### src/rtl/arp_pkg.sv
// Shared ARP constants, payload byte offsets and parser state encoding.
package arp_pkg;

  localparam logic [15:0] ARP_HTYPE_ETH  = 16'h0001;
  localparam logic [15:0] ARP_PTYPE_IPV4 = 16'h0800;
  localparam logic [7:0]  ARP_HLEN       = 8'd6;
  localparam logic [7:0]  ARP_PLEN       = 8'd4;
  localparam logic [15:0] ARP_OP_REQ     = 16'd1;
  localparam logic [15:0] ARP_OP_REP     = 16'd2;

  localparam logic [4:0] ARP_OFF_HTYPE = 5'd0;
  localparam logic [4:0] ARP_OFF_PTYPE = 5'd2;
  localparam logic [4:0] ARP_OFF_HLEN  = 5'd4;
  localparam logic [4:0] ARP_OFF_PLEN  = 5'd5;
  localparam logic [4:0] ARP_OFF_OPER  = 5'd6;
  localparam logic [4:0] ARP_OFF_SHA   = 5'd8;
  localparam logic [4:0] ARP_OFF_SPA   = 5'd14;
  localparam logic [4:0] ARP_OFF_THA   = 5'd18;
  localparam logic [4:0] ARP_OFF_TPA   = 5'd24;
  localparam logic [4:0] ARP_OFF_END   = 5'd27;

  typedef enum logic [2:0] {
    S_IDLE, S_HDR, S_SHA, S_SPA, S_THA, S_TPA, S_DECIDE, S_DRAIN
  } arp_state_t;

  // Parser state that owns the byte at payload index idx.
  function automatic arp_state_t arp_field_state(input logic [4:0] idx);
    if (idx < ARP_OFF_SHA)      return S_HDR;
    else if (idx < ARP_OFF_SPA) return S_SHA;
    else if (idx < ARP_OFF_THA) return S_SPA;
    else if (idx < ARP_OFF_TPA) return S_THA;
    else                        return S_TPA;
  endfunction

endpackage

### src/rtl/arp_cache.sv
// N-entry IP->MAC binding store with match/allocate/replace writes and a registered lookup port.
module arp_cache
  import arp_pkg::*;
#(
  parameter int P_CACHE_DEPTH = 4,
  parameter int P_CACHE_AW    = 2
) (
  input  logic        i_clk,
  input  logic        i_rst_n,
  input  logic        i_wr_en,
  input  logic        i_wr_alloc,
  input  logic [31:0] i_wr_ip,
  input  logic [47:0] i_wr_mac,
  input  logic [31:0] i_lookup_ip,
  input  logic        i_lookup_valid,
  output logic [47:0] o_lookup_mac,
  output logic        o_lookup_hit,
  output logic        o_lookup_done
);

  logic [31:0]              r_ip  [P_CACHE_DEPTH];
  logic [47:0]              r_mac [P_CACHE_DEPTH];
  logic [P_CACHE_DEPTH-1:0] r_vld;
  logic [P_CACHE_AW-1:0]    r_ptr;

  logic                  w_match, w_free, w_lk_hit, w_wr_do;
  logic [P_CACHE_AW-1:0] w_match_idx, w_free_idx, w_wr_idx;
  logic [47:0]           w_lk_mac;

  // Lowest index wins for both the write match and the first free slot.
  always_comb begin
    w_match     = 1'b0;
    w_match_idx = '0;
    w_free      = 1'b0;
    w_free_idx  = '0;
    w_lk_hit    = 1'b0;
    w_lk_mac    = '0;
    for (int unsigned i = 0; i < P_CACHE_DEPTH; i++) begin
      if (r_vld[i] && r_ip[i] == i_wr_ip && !w_match) begin
        w_match     = 1'b1;
        w_match_idx = P_CACHE_AW'(i);
      end
      if (!r_vld[i] && !w_free) begin
        w_free     = 1'b1;
        w_free_idx = P_CACHE_AW'(i);
      end
      if (r_vld[i] && r_ip[i] == i_lookup_ip && !w_lk_hit) begin
        w_lk_hit = 1'b1;
        w_lk_mac = r_mac[i];
      end
    end
    w_wr_idx = w_match ? w_match_idx : (w_free ? w_free_idx : r_ptr);
    w_wr_do  = i_wr_en && (w_match || i_wr_alloc);
  end

  always_ff @(posedge i_clk or negedge i_rst_n) begin
    if (!i_rst_n) begin
      for (int unsigned i = 0; i < P_CACHE_DEPTH; i++) begin
        r_ip[i]  <= '0;
        r_mac[i] <= '0;
      end
      r_vld <= '0;
      r_ptr <= '0;
    end else if (w_wr_do) begin
      r_ip[w_wr_idx]  <= i_wr_ip;
      r_mac[w_wr_idx] <= i_wr_mac;
      r_vld[w_wr_idx] <= 1'b1;
      if (!w_match && !w_free)
        r_ptr <= (r_ptr == P_CACHE_AW'(P_CACHE_DEPTH - 1)) ? '0 : r_ptr + 1'b1;
    end
  end

  always_ff @(posedge i_clk or negedge i_rst_n) begin
    if (!i_rst_n) begin
      o_lookup_done <= 1'b0;
      o_lookup_hit  <= 1'b0;
      o_lookup_mac  <= '0;
    end else begin
      o_lookup_done <= i_lookup_valid;
      o_lookup_hit  <= i_lookup_valid && w_lk_hit;
      o_lookup_mac  <= (i_lookup_valid && w_lk_hit) ? w_lk_mac : '0;
    end
  end

endmodule

### src/rtl/arp_rx_cache.sv
// ARP payload receiver: validates, filters on local IP, fills arp_cache and triggers replies.
// Define ARP_RX_GRATUITOUS_EN to accept gratuitous ARPs as update-only cache refreshes.
module arp_rx_cache
  import arp_pkg::*;
#(
  parameter logic [31:0] P_LOCAL_IP    = {8'd192, 8'd168, 8'd1, 8'd2},
  parameter int          P_CACHE_DEPTH = 4,
  parameter int          P_CACHE_AW    = 2,
  parameter int          P_DROP_CNT_W  = 16
) (
  input  logic                    i_clk,
  input  logic                    i_rst_n,
  input  logic [31:0]             i_local_ip,
  input  logic                    i_local_ip_valid,
  input  logic [7:0]              i_mac_data,
  input  logic                    i_mac_last,
  input  logic                    i_mac_valid,
  output logic [47:0]             o_target_mac,
  output logic [31:0]             o_target_ip,
  output logic [15:0]             o_target_op,
  output logic                    o_target_valid,
  output logic                    o_trig_reply,
  input  logic [31:0]             i_lookup_ip,
  input  logic                    i_lookup_valid,
  output logic [47:0]             o_lookup_mac,
  output logic                    o_lookup_hit,
  output logic                    o_lookup_done,
  output logic [P_DROP_CNT_W-1:0] o_drop_cnt
);

  arp_state_t  r_state, w_state_nx;
  logic [7:0]  r_data;
  logic        r_last, r_valid, r_last27, r_bad, r_wr_alloc;
  logic [4:0]  r_cnt, w_idx;
  logic [31:0] r_local_ip, r_spa, w_tpa;
  logic [47:0] r_sha;
  logic [23:0] r_tpa;
  logic [15:0] r_oper;
  logic        w_fresh, w_take, w_decide, w_abort, w_byte_bad, w_acc, w_grat;

  always_ff @(posedge i_clk or negedge i_rst_n) begin
    if (!i_rst_n) begin
      r_data     <= '0;
      r_last     <= 1'b0;
      r_valid    <= 1'b0;
      r_local_ip <= P_LOCAL_IP;
    end else begin
      r_data  <= i_mac_data;
      r_last  <= i_mac_last;
      r_valid <= i_mac_valid;
      if (i_local_ip_valid) r_local_ip <= i_local_ip;
    end
  end

  always_ff @(posedge i_clk or negedge i_rst_n) begin
    if (!i_rst_n) r_state <= S_IDLE;
    else          r_state <= w_state_nx;
  end

  // A frame whose byte 27 carried last frees the parser in S_DECIDE, so a
  // back-to-back frame's byte 0 is taken there just as it would be in S_IDLE.
  always_comb begin
    w_fresh    = (r_state == S_IDLE) || (r_state == S_DECIDE && r_last27);
    w_idx      = w_fresh ? '0 : r_cnt;
    w_state_nx = r_state;
    w_take     = 1'b0;
    w_decide   = 1'b0;
    w_abort    = 1'b0;
    if (w_fresh || r_state inside {S_HDR, S_SHA, S_SPA, S_THA, S_TPA}) begin
      if (!r_valid) begin
        w_state_nx = S_IDLE;
        w_abort    = !w_fresh;
      end else begin
        w_take = 1'b1;
        if (w_idx == ARP_OFF_END) begin
          w_decide   = 1'b1;
          w_state_nx = S_DECIDE;
        end else if (r_last) begin
          w_abort    = 1'b1;
          w_state_nx = S_IDLE;
        end else begin
          w_state_nx = arp_field_state(w_idx + 5'd1);
        end
      end
    end else if (r_state == S_DECIDE) begin
      w_state_nx = (r_valid && !r_last) ? S_DRAIN : S_IDLE;
    end else if (r_state == S_DRAIN) begin
      if (!r_valid || r_last) w_state_nx = S_IDLE;
    end
  end

  always_comb begin
    w_byte_bad = 1'b0;
    case (w_idx)
      ARP_OFF_HTYPE:         w_byte_bad = r_data != ARP_HTYPE_ETH[15:8];
      ARP_OFF_HTYPE + 5'd1:  w_byte_bad = r_data != ARP_HTYPE_ETH[7:0];
      ARP_OFF_PTYPE:         w_byte_bad = r_data != ARP_PTYPE_IPV4[15:8];
      ARP_OFF_PTYPE + 5'd1:  w_byte_bad = r_data != ARP_PTYPE_IPV4[7:0];
      ARP_OFF_HLEN:          w_byte_bad = r_data != ARP_HLEN;
      ARP_OFF_PLEN:          w_byte_bad = r_data != ARP_PLEN;
      ARP_OFF_OPER:          w_byte_bad = r_data != 8'h00;
      ARP_OFF_OPER + 5'd1:   w_byte_bad = !({r_oper[7:0], r_data} == ARP_OP_REQ ||
                                            {r_oper[7:0], r_data} == ARP_OP_REP);
      default:               w_byte_bad = 1'b0;
    endcase
  end

  assign w_tpa = {r_tpa, r_data};
  assign w_acc = !r_bad && (w_tpa == r_local_ip);
`ifdef ARP_RX_GRATUITOUS_EN
  assign w_grat = !r_bad && (r_spa == w_tpa) && (w_tpa != r_local_ip);
`else
  assign w_grat = 1'b0;
`endif

  always_ff @(posedge i_clk or negedge i_rst_n) begin
    if (!i_rst_n) begin
      r_cnt          <= '0;
      r_bad          <= 1'b0;
      r_last27       <= 1'b0;
      r_oper         <= '0;
      r_sha          <= '0;
      r_spa          <= '0;
      r_tpa          <= '0;
      r_wr_alloc     <= 1'b0;
      o_target_mac   <= '0;
      o_target_ip    <= '0;
      o_target_op    <= '0;
      o_target_valid <= 1'b0;
      o_trig_reply   <= 1'b0;
      o_drop_cnt     <= '0;
    end else begin
      r_cnt <= w_take ? w_idx + 5'd1 : '0;
      if (w_take) begin
        r_bad <= (w_fresh ? 1'b0 : r_bad) | w_byte_bad;
        if (w_idx == ARP_OFF_OPER || w_idx == ARP_OFF_OPER + 5'd1)
          r_oper <= {r_oper[7:0], r_data};
        if (w_idx >= ARP_OFF_SHA && w_idx < ARP_OFF_SPA) r_sha <= {r_sha[39:0], r_data};
        if (w_idx >= ARP_OFF_SPA && w_idx < ARP_OFF_THA) r_spa <= {r_spa[23:0], r_data};
        if (w_idx >= ARP_OFF_TPA && w_idx < ARP_OFF_END) r_tpa <= {r_tpa[15:0], r_data};
      end
      if (w_decide) r_last27 <= r_last;
      o_target_valid <= w_decide && (w_acc || w_grat);
      o_trig_reply   <= w_decide && w_acc && (r_oper == ARP_OP_REQ);
      if (w_decide && (w_acc || w_grat)) begin
        o_target_mac <= r_sha;
        o_target_ip  <= r_spa;
        o_target_op  <= r_oper;
        r_wr_alloc   <= w_acc;
      end
      if ((w_abort || (w_decide && !w_acc && !w_grat)) && o_drop_cnt != '1)
        o_drop_cnt <= o_drop_cnt + 1'b1;
    end
  end

  // Cache writes from the registered outputs, one cycle after they appear,
  // so a lookup issued while o_target_valid is high sees the old contents.
  arp_cache #(
    .P_CACHE_DEPTH (P_CACHE_DEPTH),
    .P_CACHE_AW    (P_CACHE_AW)
  ) u_cache (
    .i_clk          (i_clk),
    .i_rst_n        (i_rst_n),
    .i_wr_en        (o_target_valid),
    .i_wr_alloc     (r_wr_alloc),
    .i_wr_ip        (o_target_ip),
    .i_wr_mac       (o_target_mac),
    .i_lookup_ip    (i_lookup_ip),
    .i_lookup_valid (i_lookup_valid),
    .o_lookup_mac   (o_lookup_mac),
    .o_lookup_hit   (o_lookup_hit),
    .o_lookup_done  (o_lookup_done)
  );

endmodule

### config.mk
export PLATFORM = ihp-sg13g2
export DESIGN_NAME = arp_rx_cache
export DESIGN_NICKNAME = d
export VERILOG_FILES = /design/src/rtl/arp_pkg.sv /design/src/rtl/arp_cache.sv /design/src/rtl/arp_rx_cache.sv
export SDC_FILE = /design/constraint.sdc
export NUM_CORES = 1
export LEC_CHECK = 0
export BUFFER_PORTS_ARGS = -buffer_cell sg13g2_buf_2
export CORE_MARGIN = 20
export CORE_UTILIZATION = 45
export DETAILED_ROUTE_END_ITERATION = 16
export PLACE_DENSITY = 0.73
export SLEW_MARGIN = 25
export SYNTH_ARGS = -nofsm -noshare
export SYNTH_HDL_FRONTEND = slang
export SYNTH_HIERARCHICAL = 1
export SYNTH_SLANG_ARGS = --single-unit
### constraint.sdc
create_clock -name i_clk -period 1.7 [get_ports i_clk]
set_input_delay 0.085 -clock i_clk [delete_from_list [all_inputs] [get_ports i_clk]]
set_output_delay 0.085 -clock i_clk [all_outputs]
set_load 0.02 [all_outputs]
==> Yosys cells after proc, flatten, opt, wreduce, memory -nomap -nowiden <==
Index checks and enable logic that the tools add are counted.
{ "totals": {"inputBits": 78, "output_inout_bits": 164, "register_bits": 663, "elab_cells": 215} }
{ "classes": {"bitwise": 3, "mux": 59, "order_cmp": 14, "n_eq_ne": 33, "reduce_logical": 71, "addsub": 3} }
{ "op_table": {"columns": ["op", "n"], "rows": [
  ["equality test 32 bit", 9],
  ["two-way mux 48 bit", 6],
  ["bitwise mux 192 bit", 1],
  ["bitwise mux 128 bit", 1],
  ["demux 48 bit (select 2 bit)", 1],
  ["demux 32 bit (select 2 bit)", 1],
  ["two-way mux 3 bit", 11],
  ["equality test 16 x 1 -> 1 bit (second input constant)", 2],
  ["logical AND 1 bit", 32],
  ["two-way mux 32 bit", 1],
  ["two-way mux 1 bit", 26],
  ["equality test 5 x 3 -> 1 bit (second input constant)", 4],
  ["less-than comparator 5 bit (second input constant)", 4],
  ["zero test 1 bit", 19],
  ["adder 16 x 1 -> 16 bit (second input constant)", 1],
  ["equality test 16 x 2 -> 1 bit (second input constant)", 1],
  ["inequality test 16 bit (second input constant)", 1],
  ["inequality test 8 x 3 -> 1 bit (second input constant)", 2],
  ["less-than comparator 5 x 4 -> 1 bit (second input constant)", 3],
  ["two-way mux 2 bit", 7],
  ["equality test 3 bit (second input constant)", 4],
  ["AND reduction 2 bit", 6],
  ["equality test 5 x 2 -> 1 bit (second input constant)", 2],
  [">= comparator 5 x 4 -> 1 bit (second input constant)", 2],
  ["other kinds (27)", 36]
]} }

==> Depth between registers and ports, before layout <==
Gate-level depths: netlist of the first run.
{ "logic_depth": {"word_depth": 19, "mapped_depth": 12, "depth_no_buf": 7} }

==> Cells and area by module <==
The synthesis of the first run kept the hierarchy.
{ "by_module_without_submodules": {"columns": ["mod", "cells_each", "area_per_inst_um2", "n_inst"], "rows": [
  ["arp_cache", 1610, 35772.7, 1],
  ["arp_rx_cache", 809, 21536.9, 1]
]} }

==> Least setup slack after synthesis of the first run <==
OpenSTA, ideal clock, no wires.
{ "synth_path": {"kind": "register to register", "start": "reg o_target_ip[23]", "end": "reg u_cache/r_mac[100] (netlist name)", "synth_period_minus_slack_ns": 1.810, "arrival_time_ns": 1.687, "required_time_ns": 1.577, "slack_ns": -0.110, "path_stages_with_launch": 13, "path_buffers": 5, "setup_time_ns": 0.123, "path_cell_list": "dfrbpq_1 > buf_4 > xor2_1 > nor4_1 > nand4_1 > or4_1 > buf_1 > and2_1 > a221oi_1 > buf_2 > buf_16 > buf_16 > mux2_1"} }
{ "synth_via": {"elab_chain_cells": 19} }
{ "synth_rtl": {"columns": ["element", "line", "source"], "rows": [
  ["from (decl)", "arp_rx_cache.sv:19", "output logic [31:0] o_target_ip,"],
  ["from (signal assigned)", "arp_rx_cache.sv:147", "o_target_ip <= r_spa;"],
  ["equality test 32 bit", "arp_cache.sv:39", "if (r_vld[i] && r_ip[i] == i_wr_ip && !w_match) begin"],
  ["logical AND 1 bit", "arp_cache.sv:39", null],
  ["two-way mux 1 bit", "arp_cache.sv:39", null],
  ["zero test 1 bit", "arp_cache.sv:39", null],
  ["logical AND 1 bit", "arp_cache.sv:39", null],
  ["two-way mux 1 bit", "arp_cache.sv:39", null],
  ["zero test 1 bit", "arp_cache.sv:39", null],
  ["logical AND 1 bit", "arp_cache.sv:39", null],
  ["(+3 left out)", null, null],
  ["two-way mux 2 bit / two-way mux 1 bit (equally long branches)", "arp_cache.sv:39", null],
  ["two-way mux 2 bit", "arp_cache.sv:52", "w_wr_idx = w_match ? w_match_idx : (w_free ? w_free_idx : r_ptr);"],
  ["inverter 2 -> 3 bit (implied by the code)", "arp_cache.sv:66", "r_mac[w_wr_idx] <= i_wr_mac;"],
  [">= comparator 3 bit (implied by the code) / less-than comparator 3 x 1 -> 1 bit (equally long branches)", "arp_cache.sv:66", null],
  ["logical AND 1 bit (implied by the code)", "arp_cache.sv:66", null],
  ["two-way mux 48 bit (implied by the code)", "arp_cache.sv:66", null],
  ["demux 48 bit (select 2 bit)", "arp_cache.sv:66", null],
  ["bitwise mux 192 bit", "arp_cache.sv:66", null],
  ["to (signal, indexed assignment)", "arp_cache.sv:66", null],
  ["to (decl)", "arp_cache.sv:22", "logic [47:0] r_mac [P_CACHE_DEPTH];"]
]} }
Parallel ways exist; a longest one is shown, timed or not.
A chain may end at the register's enable or synchronous reset.

==> Final worst setup path of the first run <==
{ "layout_path": {"start": "reg o_target_ip[10]", "end": "reg u_cache/r_ip[25] (netlist name)"} }
{ "layout_via": {"elab_chain_cells": 19} }
{ "layout_rtl": {"columns": ["element", "line", "source"], "rows": [
  ["equality test 32 bit", "arp_cache.sv:39", null],
  ["logical AND 1 bit", "arp_cache.sv:39", null],
  ["two-way mux 1 bit", "arp_cache.sv:39", null],
  ["zero test 1 bit", "arp_cache.sv:39", null],
  ["logical AND 1 bit", "arp_cache.sv:39", null],
  ["two-way mux 1 bit", "arp_cache.sv:39", null],
  ["zero test 1 bit", "arp_cache.sv:39", null],
  ["logical AND 1 bit", "arp_cache.sv:39", null],
  ["(+3 left out)", null, null],
  ["two-way mux 2 bit / two-way mux 1 bit (equally long branches)", "arp_cache.sv:39", null],
  ["two-way mux 2 bit", "arp_cache.sv:52", null],
  ["inverter 2 -> 3 bit (implied by the code)", "arp_cache.sv:65", "r_ip[w_wr_idx] <= i_wr_ip;"],
  [">= comparator 3 bit (implied by the code) / less-than comparator 3 x 1 -> 1 bit (equally long branches)", "arp_cache.sv:65", null],
  ["logical AND 1 bit (implied by the code)", "arp_cache.sv:65", null],
  ["two-way mux 32 bit (implied by the code)", "arp_cache.sv:65", null],
  ["demux 32 bit (select 2 bit)", "arp_cache.sv:65", null],
  ["bitwise mux 128 bit", "arp_cache.sv:65", null],
  ["to (signal, indexed assignment)", "arp_cache.sv:65", null],
  ["to (decl)", "arp_cache.sv:21", "logic [31:0] r_ip [P_CACHE_DEPTH];"]
]} }
Parallel ways exist; a longest one is shown, timed or not.

==> impl_results.md, run 1 <==
* Largest family of logic cells by synthesized area: multiplexers
* CTS tree: done
* Area contributors post-synth: dfrbpq_1 57%, mux2_1 21%, xor2_1 4.6%
* Buffers on Ports at 241
* H-tree depth at 4
* Worst hold path cell count at 3
* Fmax at 0.464 GHz
* WS Path Type: register to register
* Synth warnings at 4
* Data arrival time of the critical path at 2.39 ns
* Die area at 0.158 mm2
* Max cap viols at 0
* Total power at 0.0376 W
* Leakage at 3990 nW
* Worst reg2reg path depth at 15
* First-pass GRT wire length at 185000 um
* Metal4 Wirelength at 5760 um
* Main flop type after synthesis: dfrbpq_1
* Die H at 397 um
* Initial antenna violation count at 0
* Final worst-path cycle share at 1.27
* Max-fanout violation count at 1
* Critical path required time at 1.94 ns
* Synthesis-stage register bit count at 663
* Initial Util at 0.457
* Worst r2r src: o_target_ip[10]
* Worst slew margin at 0.865
* Global route total overflow at 0
* Metal3 WL post-DR at 58300 um
* Internal power at 0.0319 W
* Clock Path Buffers at 3
* Mapped Area at 0.0573 mm2
* DR pass1 iterations at 5
* HP Start: i_local_ip_valid
* Max rail drop VDD at 0.0417 V
* Worst-skew pair later-pin latency at 0.36 ns
* Reg-to-Reg End: u_cache/r_ip[25]
* Compound-Gate Fraction of Synth Area at 0.0171
* Core ar. at 0.125 mm2
* Ratio of cells with drive above 1 in the final layout at 0.239
* Clock skew at 0.0291 ns
* Vias in the first global route at 22.9k
* CTS buffer count at 100
* Hold Path Sink: r_local_ip[1]
* Row Count at 93
* Max-slew violations at 0
* Residual DRC at 0
* Area leader, netlist: dfrbpq_1
* Final WS setup at -0.457 ns
* Avg Cell Area, Syn at 23.7 um2
* RSZ-0062 raised after global routing: yes
* R2r setup slk at -0.46 ns
* Count leader, synth: dfrbpq_1
* Routed vias at 22.1k
* Total Routing Usage GR at 0.102
* Hpwl dp at 98700 um
* Syn Inst Count at 2419
* Hold Path Class: input port to register
* Synth top cells by count: 663 x dfrbpq_1, 655 x mux2_1, 181 x xor2_1
* Endpoints failing setup at 430
* P&R area growth vs syn at 27.4%
* Top Ports at 242
* Syn_nets at 2497
* Post-synthesis mux area share at 0.209
* Top-area cell type share of the netlist area at 0.567
* Sequential fraction of the synthesis area at 0.567
* Die width at 397 um
* DR iter-0 viols at 1316
* Pin count of the biggest net entering global routing at 17
* Simple-gate share of the synthesized area at 0.0655
* Max FO, Critical Path at 8
* Post-Route WL at 130000 um
* DR vias/cell at 6.59
* Final Hold Violating Endpoints at 0
* Combinational Power Share at 0.030
* Pwr dens at 514 mW/mm2
* Clock share of power at 0.383
* Routability cong. at 0.615
* CP endpoint kind: register
* Root Buffer: buf_16
* Failing checks: fanout limit, setup timing
* Outcome: finished with violations
* Switching pwr at 0.00566 W
* Proportion of power drawn by flip-flops and latches at 0.586
* ANT nets after route at 0
* XOR/XNOR Fraction of Synth Area at 0.0770
* Antenna cells at 0
* WL Metal2 at 65600 um
* Sw Share at 0.151
* Sink Count at 663
* Slew @ Worst Pin at 0.339 ns
* CP Launch Type: register
* N_taps at 0
* Routed wire length per instance at 38.8 um
* Final Net Count at 3424
* Setup TNS at -135.02 ns
* Fin crit period at 2.16 ns
* Post-synth cell types at 39
* Clk slew on worst S/H paths at 0.03 ns
==> what timing repair did <==
action,CTS,global route
setup buffers,30,71
endpoints found under the setup margin,459,518
resized for setup,136,188
pin swaps,70,46
hold buffers,47,0
endpoints found under the hold margin,44,0
==> cell type report <==
cell class,instances,area [um2]
clock inverters,1,5.44
inverters,111,611
fillers,5783,52400
flip-flops and latches,663,32600
clock buffers,113,5130
repair buffers,1027,12800
multi-input cells,1443,21900
==> stage by stage <==
stage	std cells	setup slack, ns	util	area [um2]	hold WS [ns]
after floorplan	2419	-0.0154	-	57600	0.117
after global placement	3100	-0.465	0.505	63300	0.177
after detailed placement	3100	-0.532	0.505	63300	0.177
after CTS	3290	-0.356	0.563	70600	0.0520
after global routing	3358	-0.490	0.582	73000	0.107
final	3358	-0.457	0.582	73000	0.144
==> power groups by stage <==
stage          combinational (W)  sequential, W  clock (W)
5_1_grt                  0.00124         0.0221     0.0150
6_report                 0.00114         0.0220     0.0144
2_1_floorplan           0.000499         0.0221          0
3_3_place_gp             0.00102         0.0222          0
4_1_cts                  0.00114         0.0220     0.0145
3_5_place_dp             0.00106         0.0222          0
==> metal layers <==
metal | GRT usage | share of wire | vias to the layer above
Metal4 | 0.00539 | 0.044 | 35
Metal2 | 0.241 | 0.50 | 10600
Metal1 | - | - | 10800
Metal5 | 0.000879 | 0.0043 | -
Metal3 | 0.169 | 0.45 | 759
==> sequential cells by signal (all words and copies together) (netlist names), 2 cells and up <==
name                  count
u_cache/r_mac           192
u_cache/r_ip            128
o_target_mac             48
r_sha                    48
u_cache/o_lookup_mac     48
o_target_ip              32
r_local_ip               32
r_spa                    32
r_tpa                    24
o_drop_cnt               16
o_target_op              16
r_oper                   16
r_data                    8
r_cnt                     5
u_cache/r_vld             4
r_state                   3
u_cache/r_ptr             2
==> layout by cell type (no fill, tap or decap), types with 5 or more instances in the layout <==
cell,count
nand4_1,92
nor2b_1,7
or3_1,6
nand2_1,29
nand2_2,47
nor4_1,27
dlygate4sd3_1,47
xnor2_1,123
or2_1,9
buf_1,481
a21oi_1,23
nand3b_1,6
buf_16,188
nor3_2,5
nor4_2,39
buf_8,81
and2_1,13
nor3_1,14
buf_2,321
xor2_1,181
nor2_1,31
nand3_1,24
nand2b_1,10
a21oi_2,51
o21ai_1,16
a221oi_1,5
inv_1,110
dfrbpq_1,623
or4_1,9
mux2_1,655
dfrbpq_2,40
buf_4,22
==> logic make-up (layout without fill, tap and decap cells) <==
kind of cell    count (synthesis)  count (layout)
flops                         663             663
mux                           659             659
simple gates                  379             379
buf+inv                       313            1252
xor+xnor                      304             304
compound gates                101             101
==> worst max path at each step <==
| stage | startpoint | end | cells after the start | slack (ns) |
|---|---|---|---|---|
| 3_5_place_dp | u_cache/r_ip[88] | u_cache/o_lookup_mac[6] | 12 | -0.53 |
| 6_report | o_target_ip[10] | u_cache/r_ip[25] | 15 | -0.46 |
| 5_1_grt | o_target_ip[24] | u_cache/r_mac[65] | 16 | -0.49 |
| 2_1_floorplan | o_target_ip[24] | u_cache/r_mac[100] | 11 | -0.02 |
| 3_3_place_gp | u_cache/r_ip[88] | u_cache/o_lookup_mac[6] | 12 | -0.47 |
| 4_1_cts | o_target_ip[21] | u_cache/r_mac[54] | 12 | -0.36 |
==> worst max-delay path, stage by stage (launching register included) <==
cell	delay (ns)
dfrbpq_2	0.22
buf_2	0.11
xnor2_1	0.17
buf_1	0.12
nand4_1	0.15
or3_1	0.18
or3_1	0.19
buf_1	0.09
nand3_1	0.04
nand4_1	0.13
buf_2	0.13
buf_2	0.09
buf_8	0.10
buf_2	0.09
buf_8	0.09
mux2_1	0.14
(Power assumes the default switching activity.)
==> inputs of run 2 (changes only) <==
--- a/config.mk
+++ b/config.mk
@@ -7,9 +7,9 @@
 export LEC_CHECK = 0
 export BUFFER_PORTS_ARGS = -buffer_cell sg13g2_buf_2
 export CORE_MARGIN = 20
-export CORE_UTILIZATION = 45
+export CORE_UTILIZATION = 54
 export DETAILED_ROUTE_END_ITERATION = 16
-export PLACE_DENSITY = 0.73
+export PLACE_DENSITY = 0.78
 export SLEW_MARGIN = 25
 export SYNTH_ARGS = -nofsm -noshare
 export SYNTH_HDL_FRONTEND = slang
==> constraint.sdc (replaced) <==
create_clock -name i_clk -period 1.7 [get_ports i_clk]
set_input_delay 0.34 -clock i_clk [delete_from_list [all_inputs] [get_ports i_clk]]
set_output_delay 0.34 -clock i_clk [all_outputs]
set_load 0.02 [all_outputs]
==> impl_results.md, run 2 (same netlist as run 1, synthesis figures left out) <==
* Failing checks: fanout limit, setup timing (unchanged)
* Final WS setup at -0.649 ns (was -0.457 ns)
* P&R area growth vs syn at 27.7% (was 27.4%)
* Top reg by flops: u_cache/r_mac (unchanged)
* Antenna cells at 0 (unchanged)
* Max cap viols at 0 (unchanged)
* Routability cong. at 0.570 (was 0.615)
* Pin count of the biggest net entering global routing at 17 (unchanged)
* Worst slew margin at 0.857 (was 0.865)
* Max-fanout violation count at 1 (unchanged)
* Leakage at 2760 nW (was 3990 nW)
* Biggest registers after layout: u_cache/r_mac x192, u_cache/r_ip x128 (unchanged)
* WS Path Type: register to register (unchanged)
* Hold Path Class: input port to register (unchanged)
* Final Net Count at 3393 (was 3424)
* CP Launch Type: register (unchanged)
* Max-slew violations at 0 (unchanged)
* Data arrival time of the critical path at 2.57 ns (was 2.39 ns)
* Final Hold Violating Endpoints at 0 (unchanged)
* Pwr dens at 514 mW/mm2 (about the same)
* Buffers on Ports at 241 (unchanged)
* Fmax at 0.426 GHz (was 0.464 GHz)
* Routed vias at 23.1k (was 22.1k)
* Post-Route WL at 137000 um (was 130000 um)
* Final worst-path cycle share at 1.38 (was 1.27)
* RSZ-0062 raised after global routing: yes (unchanged)
* DR iter-0 viols at 1689 (was 1316)
* Root Buffer: buf_16 (unchanged)
* Vias in the first global route at 23.4k (was 22.9k)
* Commonest non-fill, non-tap cell in the layout: mux2_1 (unchanged)
* Commonest cells after routing, fill and taps aside: 653 x mux2_1, 623 x dfrbpq_1, 424 x buf_1 (was 655 x mux2_1, 623 x dfrbpq_1, 481 x buf_1)
* Top layer reached by signal wires: Metal5 (unchanged)
* R2r setup slk at -0.65 ns (was -0.46 ns)
* # hold bufs at CTS at 0 (was 47)
* Max FO, Critical Path at 8 (unchanged)
* Initial antenna violation count at 0 (unchanged)
* Die H at 366 um (was 397 um)
* DR vias/cell at 6.93 (was 6.59)
* First-pass GRT wire length at 189000 um (was 185000 um)
* Total Routing Usage GR at 0.124 (was 0.102)
* Sink Count at 663 (unchanged)
* N_taps at 0 (unchanged)
* Die area at 0.134 mm2 (was 0.158 mm2)
* DR pass1 iterations at 5 (unchanged)
* CTS tree: done (unchanged)
* Global route total overflow at 0 (unchanged)
* Clock skew at 0.0115 ns (was 0.0291 ns)
* CP endpoint kind: register (unchanged)
* Max rail drop VDD at 0.0108 V (was 0.0417 V)
* Die width at 366 um (was 397 um)
* H-tree depth at 4 (unchanged)
* Worst-skew pair later-pin latency at 0.35 ns (was 0.36 ns)
* Endpoints failing setup at 375 (was 430)
* CTS buffer count at 100 (unchanged)
* Top Ports at 242 (unchanged)
* Residual DRC at 0 (unchanged)
* ANT nets after route at 0 (unchanged)
* Pre-CTS setup slack at -0.609 ns (was -0.532 ns)
* Total power at 0.0376 W (about the same)
* Fin crit period at 2.35 ns (was 2.16 ns)
* Initial Util at 0.548 (was 0.457)
* Slew @ Worst Pin at 0.358 ns (was 0.339 ns)
* WL Metal2 at 68800 um (was 65600 um)
* Critical path required time at 1.92 ns (was 1.94 ns)
* Clk slew on worst S/H paths at 0.03 ns (about the same)
* Ratio of cells with drive above 1 in the final layout at 0.262 (was 0.239)
* Routed wire length per instance at 41.2 um (was 38.8 um)
* Metal3 WL post-DR at 57200 um (was 58300 um)
* Core ar. at 0.105 mm2 (was 0.125 mm2)
* Largest register FFs at 192 (unchanged)
* Hpwl dp at 96000 um (was 98700 um)
* Outcome: finished with violations (unchanged)
* Clock Path Buffers at 3 (unchanged)
* Row Count at 85 (was 93)
* Metal4 Wirelength at 10500 um (was 5760 um)
-- run 2: cell types whose count changed in the layout (fill, tap and decap cells not counted), sizes merged --
| cell | change |
|---|---|
| dlygate4sd3 | -47 |
| buf | +16 |
-- run 2: final timing paths --
| path | startpoint | endpoint | depth (start not counted) |
|---|---|---|---|
| max | o_target_ip[4] | u_cache/r_mac[160] | 14 |
| min | i_mac_data[7] | r_data[7] | 1 |
| max reg2reg | o_target_ip[4] | u_cache/r_mac[160] | 14 |
| min reg2reg | u_cache/r_mac[9] | u_cache/o_lookup_mac[9] | 2 |
| max in group asynchronous | i_rst_n | r_spa[19] | 5 |
| min in group asynchronous | i_rst_n | o_drop_cnt[13] | 1 |
-- run 2: metal layers --
layer | vias up | track usage
Metal1 | 10700 | -
Metal2 | 11100 | 0.301
Metal3 | 1183 | 0.191
Metal4 | 51 | 0.0140
Metal5 | - | 0.00118
-- run 2: per-stage QoR --
stage | TNS [ns] | std cells | area, um2 | utilization | hold slack [ns]
2_1_floorplan | -1.24 | 2419 | 57700 | - | 0.260
3_3_place_gp | -177.63 | 3113 | 63600 | 0.608 | 0.274
3_5_place_dp | -179.23 | 3113 | 63600 | 0.608 | 0.287
4_1_cts | -122.26 | 3291 | 71300 | 0.682 | 0.0199
5_1_grt | -223.47 | 3327 | 73200 | 0.700 | 0.0206
6_report | -187.98 | 3327 | 73200 | 0.700 | 0.0850
-- run 2: cell type report --
type	count	area (um2)
Fill cell	3819	31400
Sequential cell	663	32600
Clock inverter	1	5.44
Timing Repair Buffer	996	13000
Clock buffer	113	5130
Multi-Input combinational cell	1443	21900
Inverter	111	611
-- run 2: where the power goes --
group          switching (W)  internal, W  total (W)
logic               0.000599     0.000498    0.00110
registers           0.000312       0.0217     0.0220
clock network        0.00483      0.00964     0.0145
-- run 2: what timing repair did --
item / 4_1_cts / 5_1_grt
gates resized for setup: 184 / 205
setup endpoints to repair: 377 / 462
setup buffers: 65 / 41
pin swaps: 45 / 68
-- run 2: critical path: stages, from the launching register on --
cell	delay (ns)
dfrbpq_2	0.18
buf_2	0.09
xor2_1	0.11
buf_4	0.11
nor4_1	0.20
nand4_1	0.24
nor4_2	0.26
a21oi_2	0.13
buf_2	0.11
buf_1	0.08
a22oi_1	0.15
buf_4	0.19
buf_16	0.10
buf_1	0.09
mux2_1	0.18
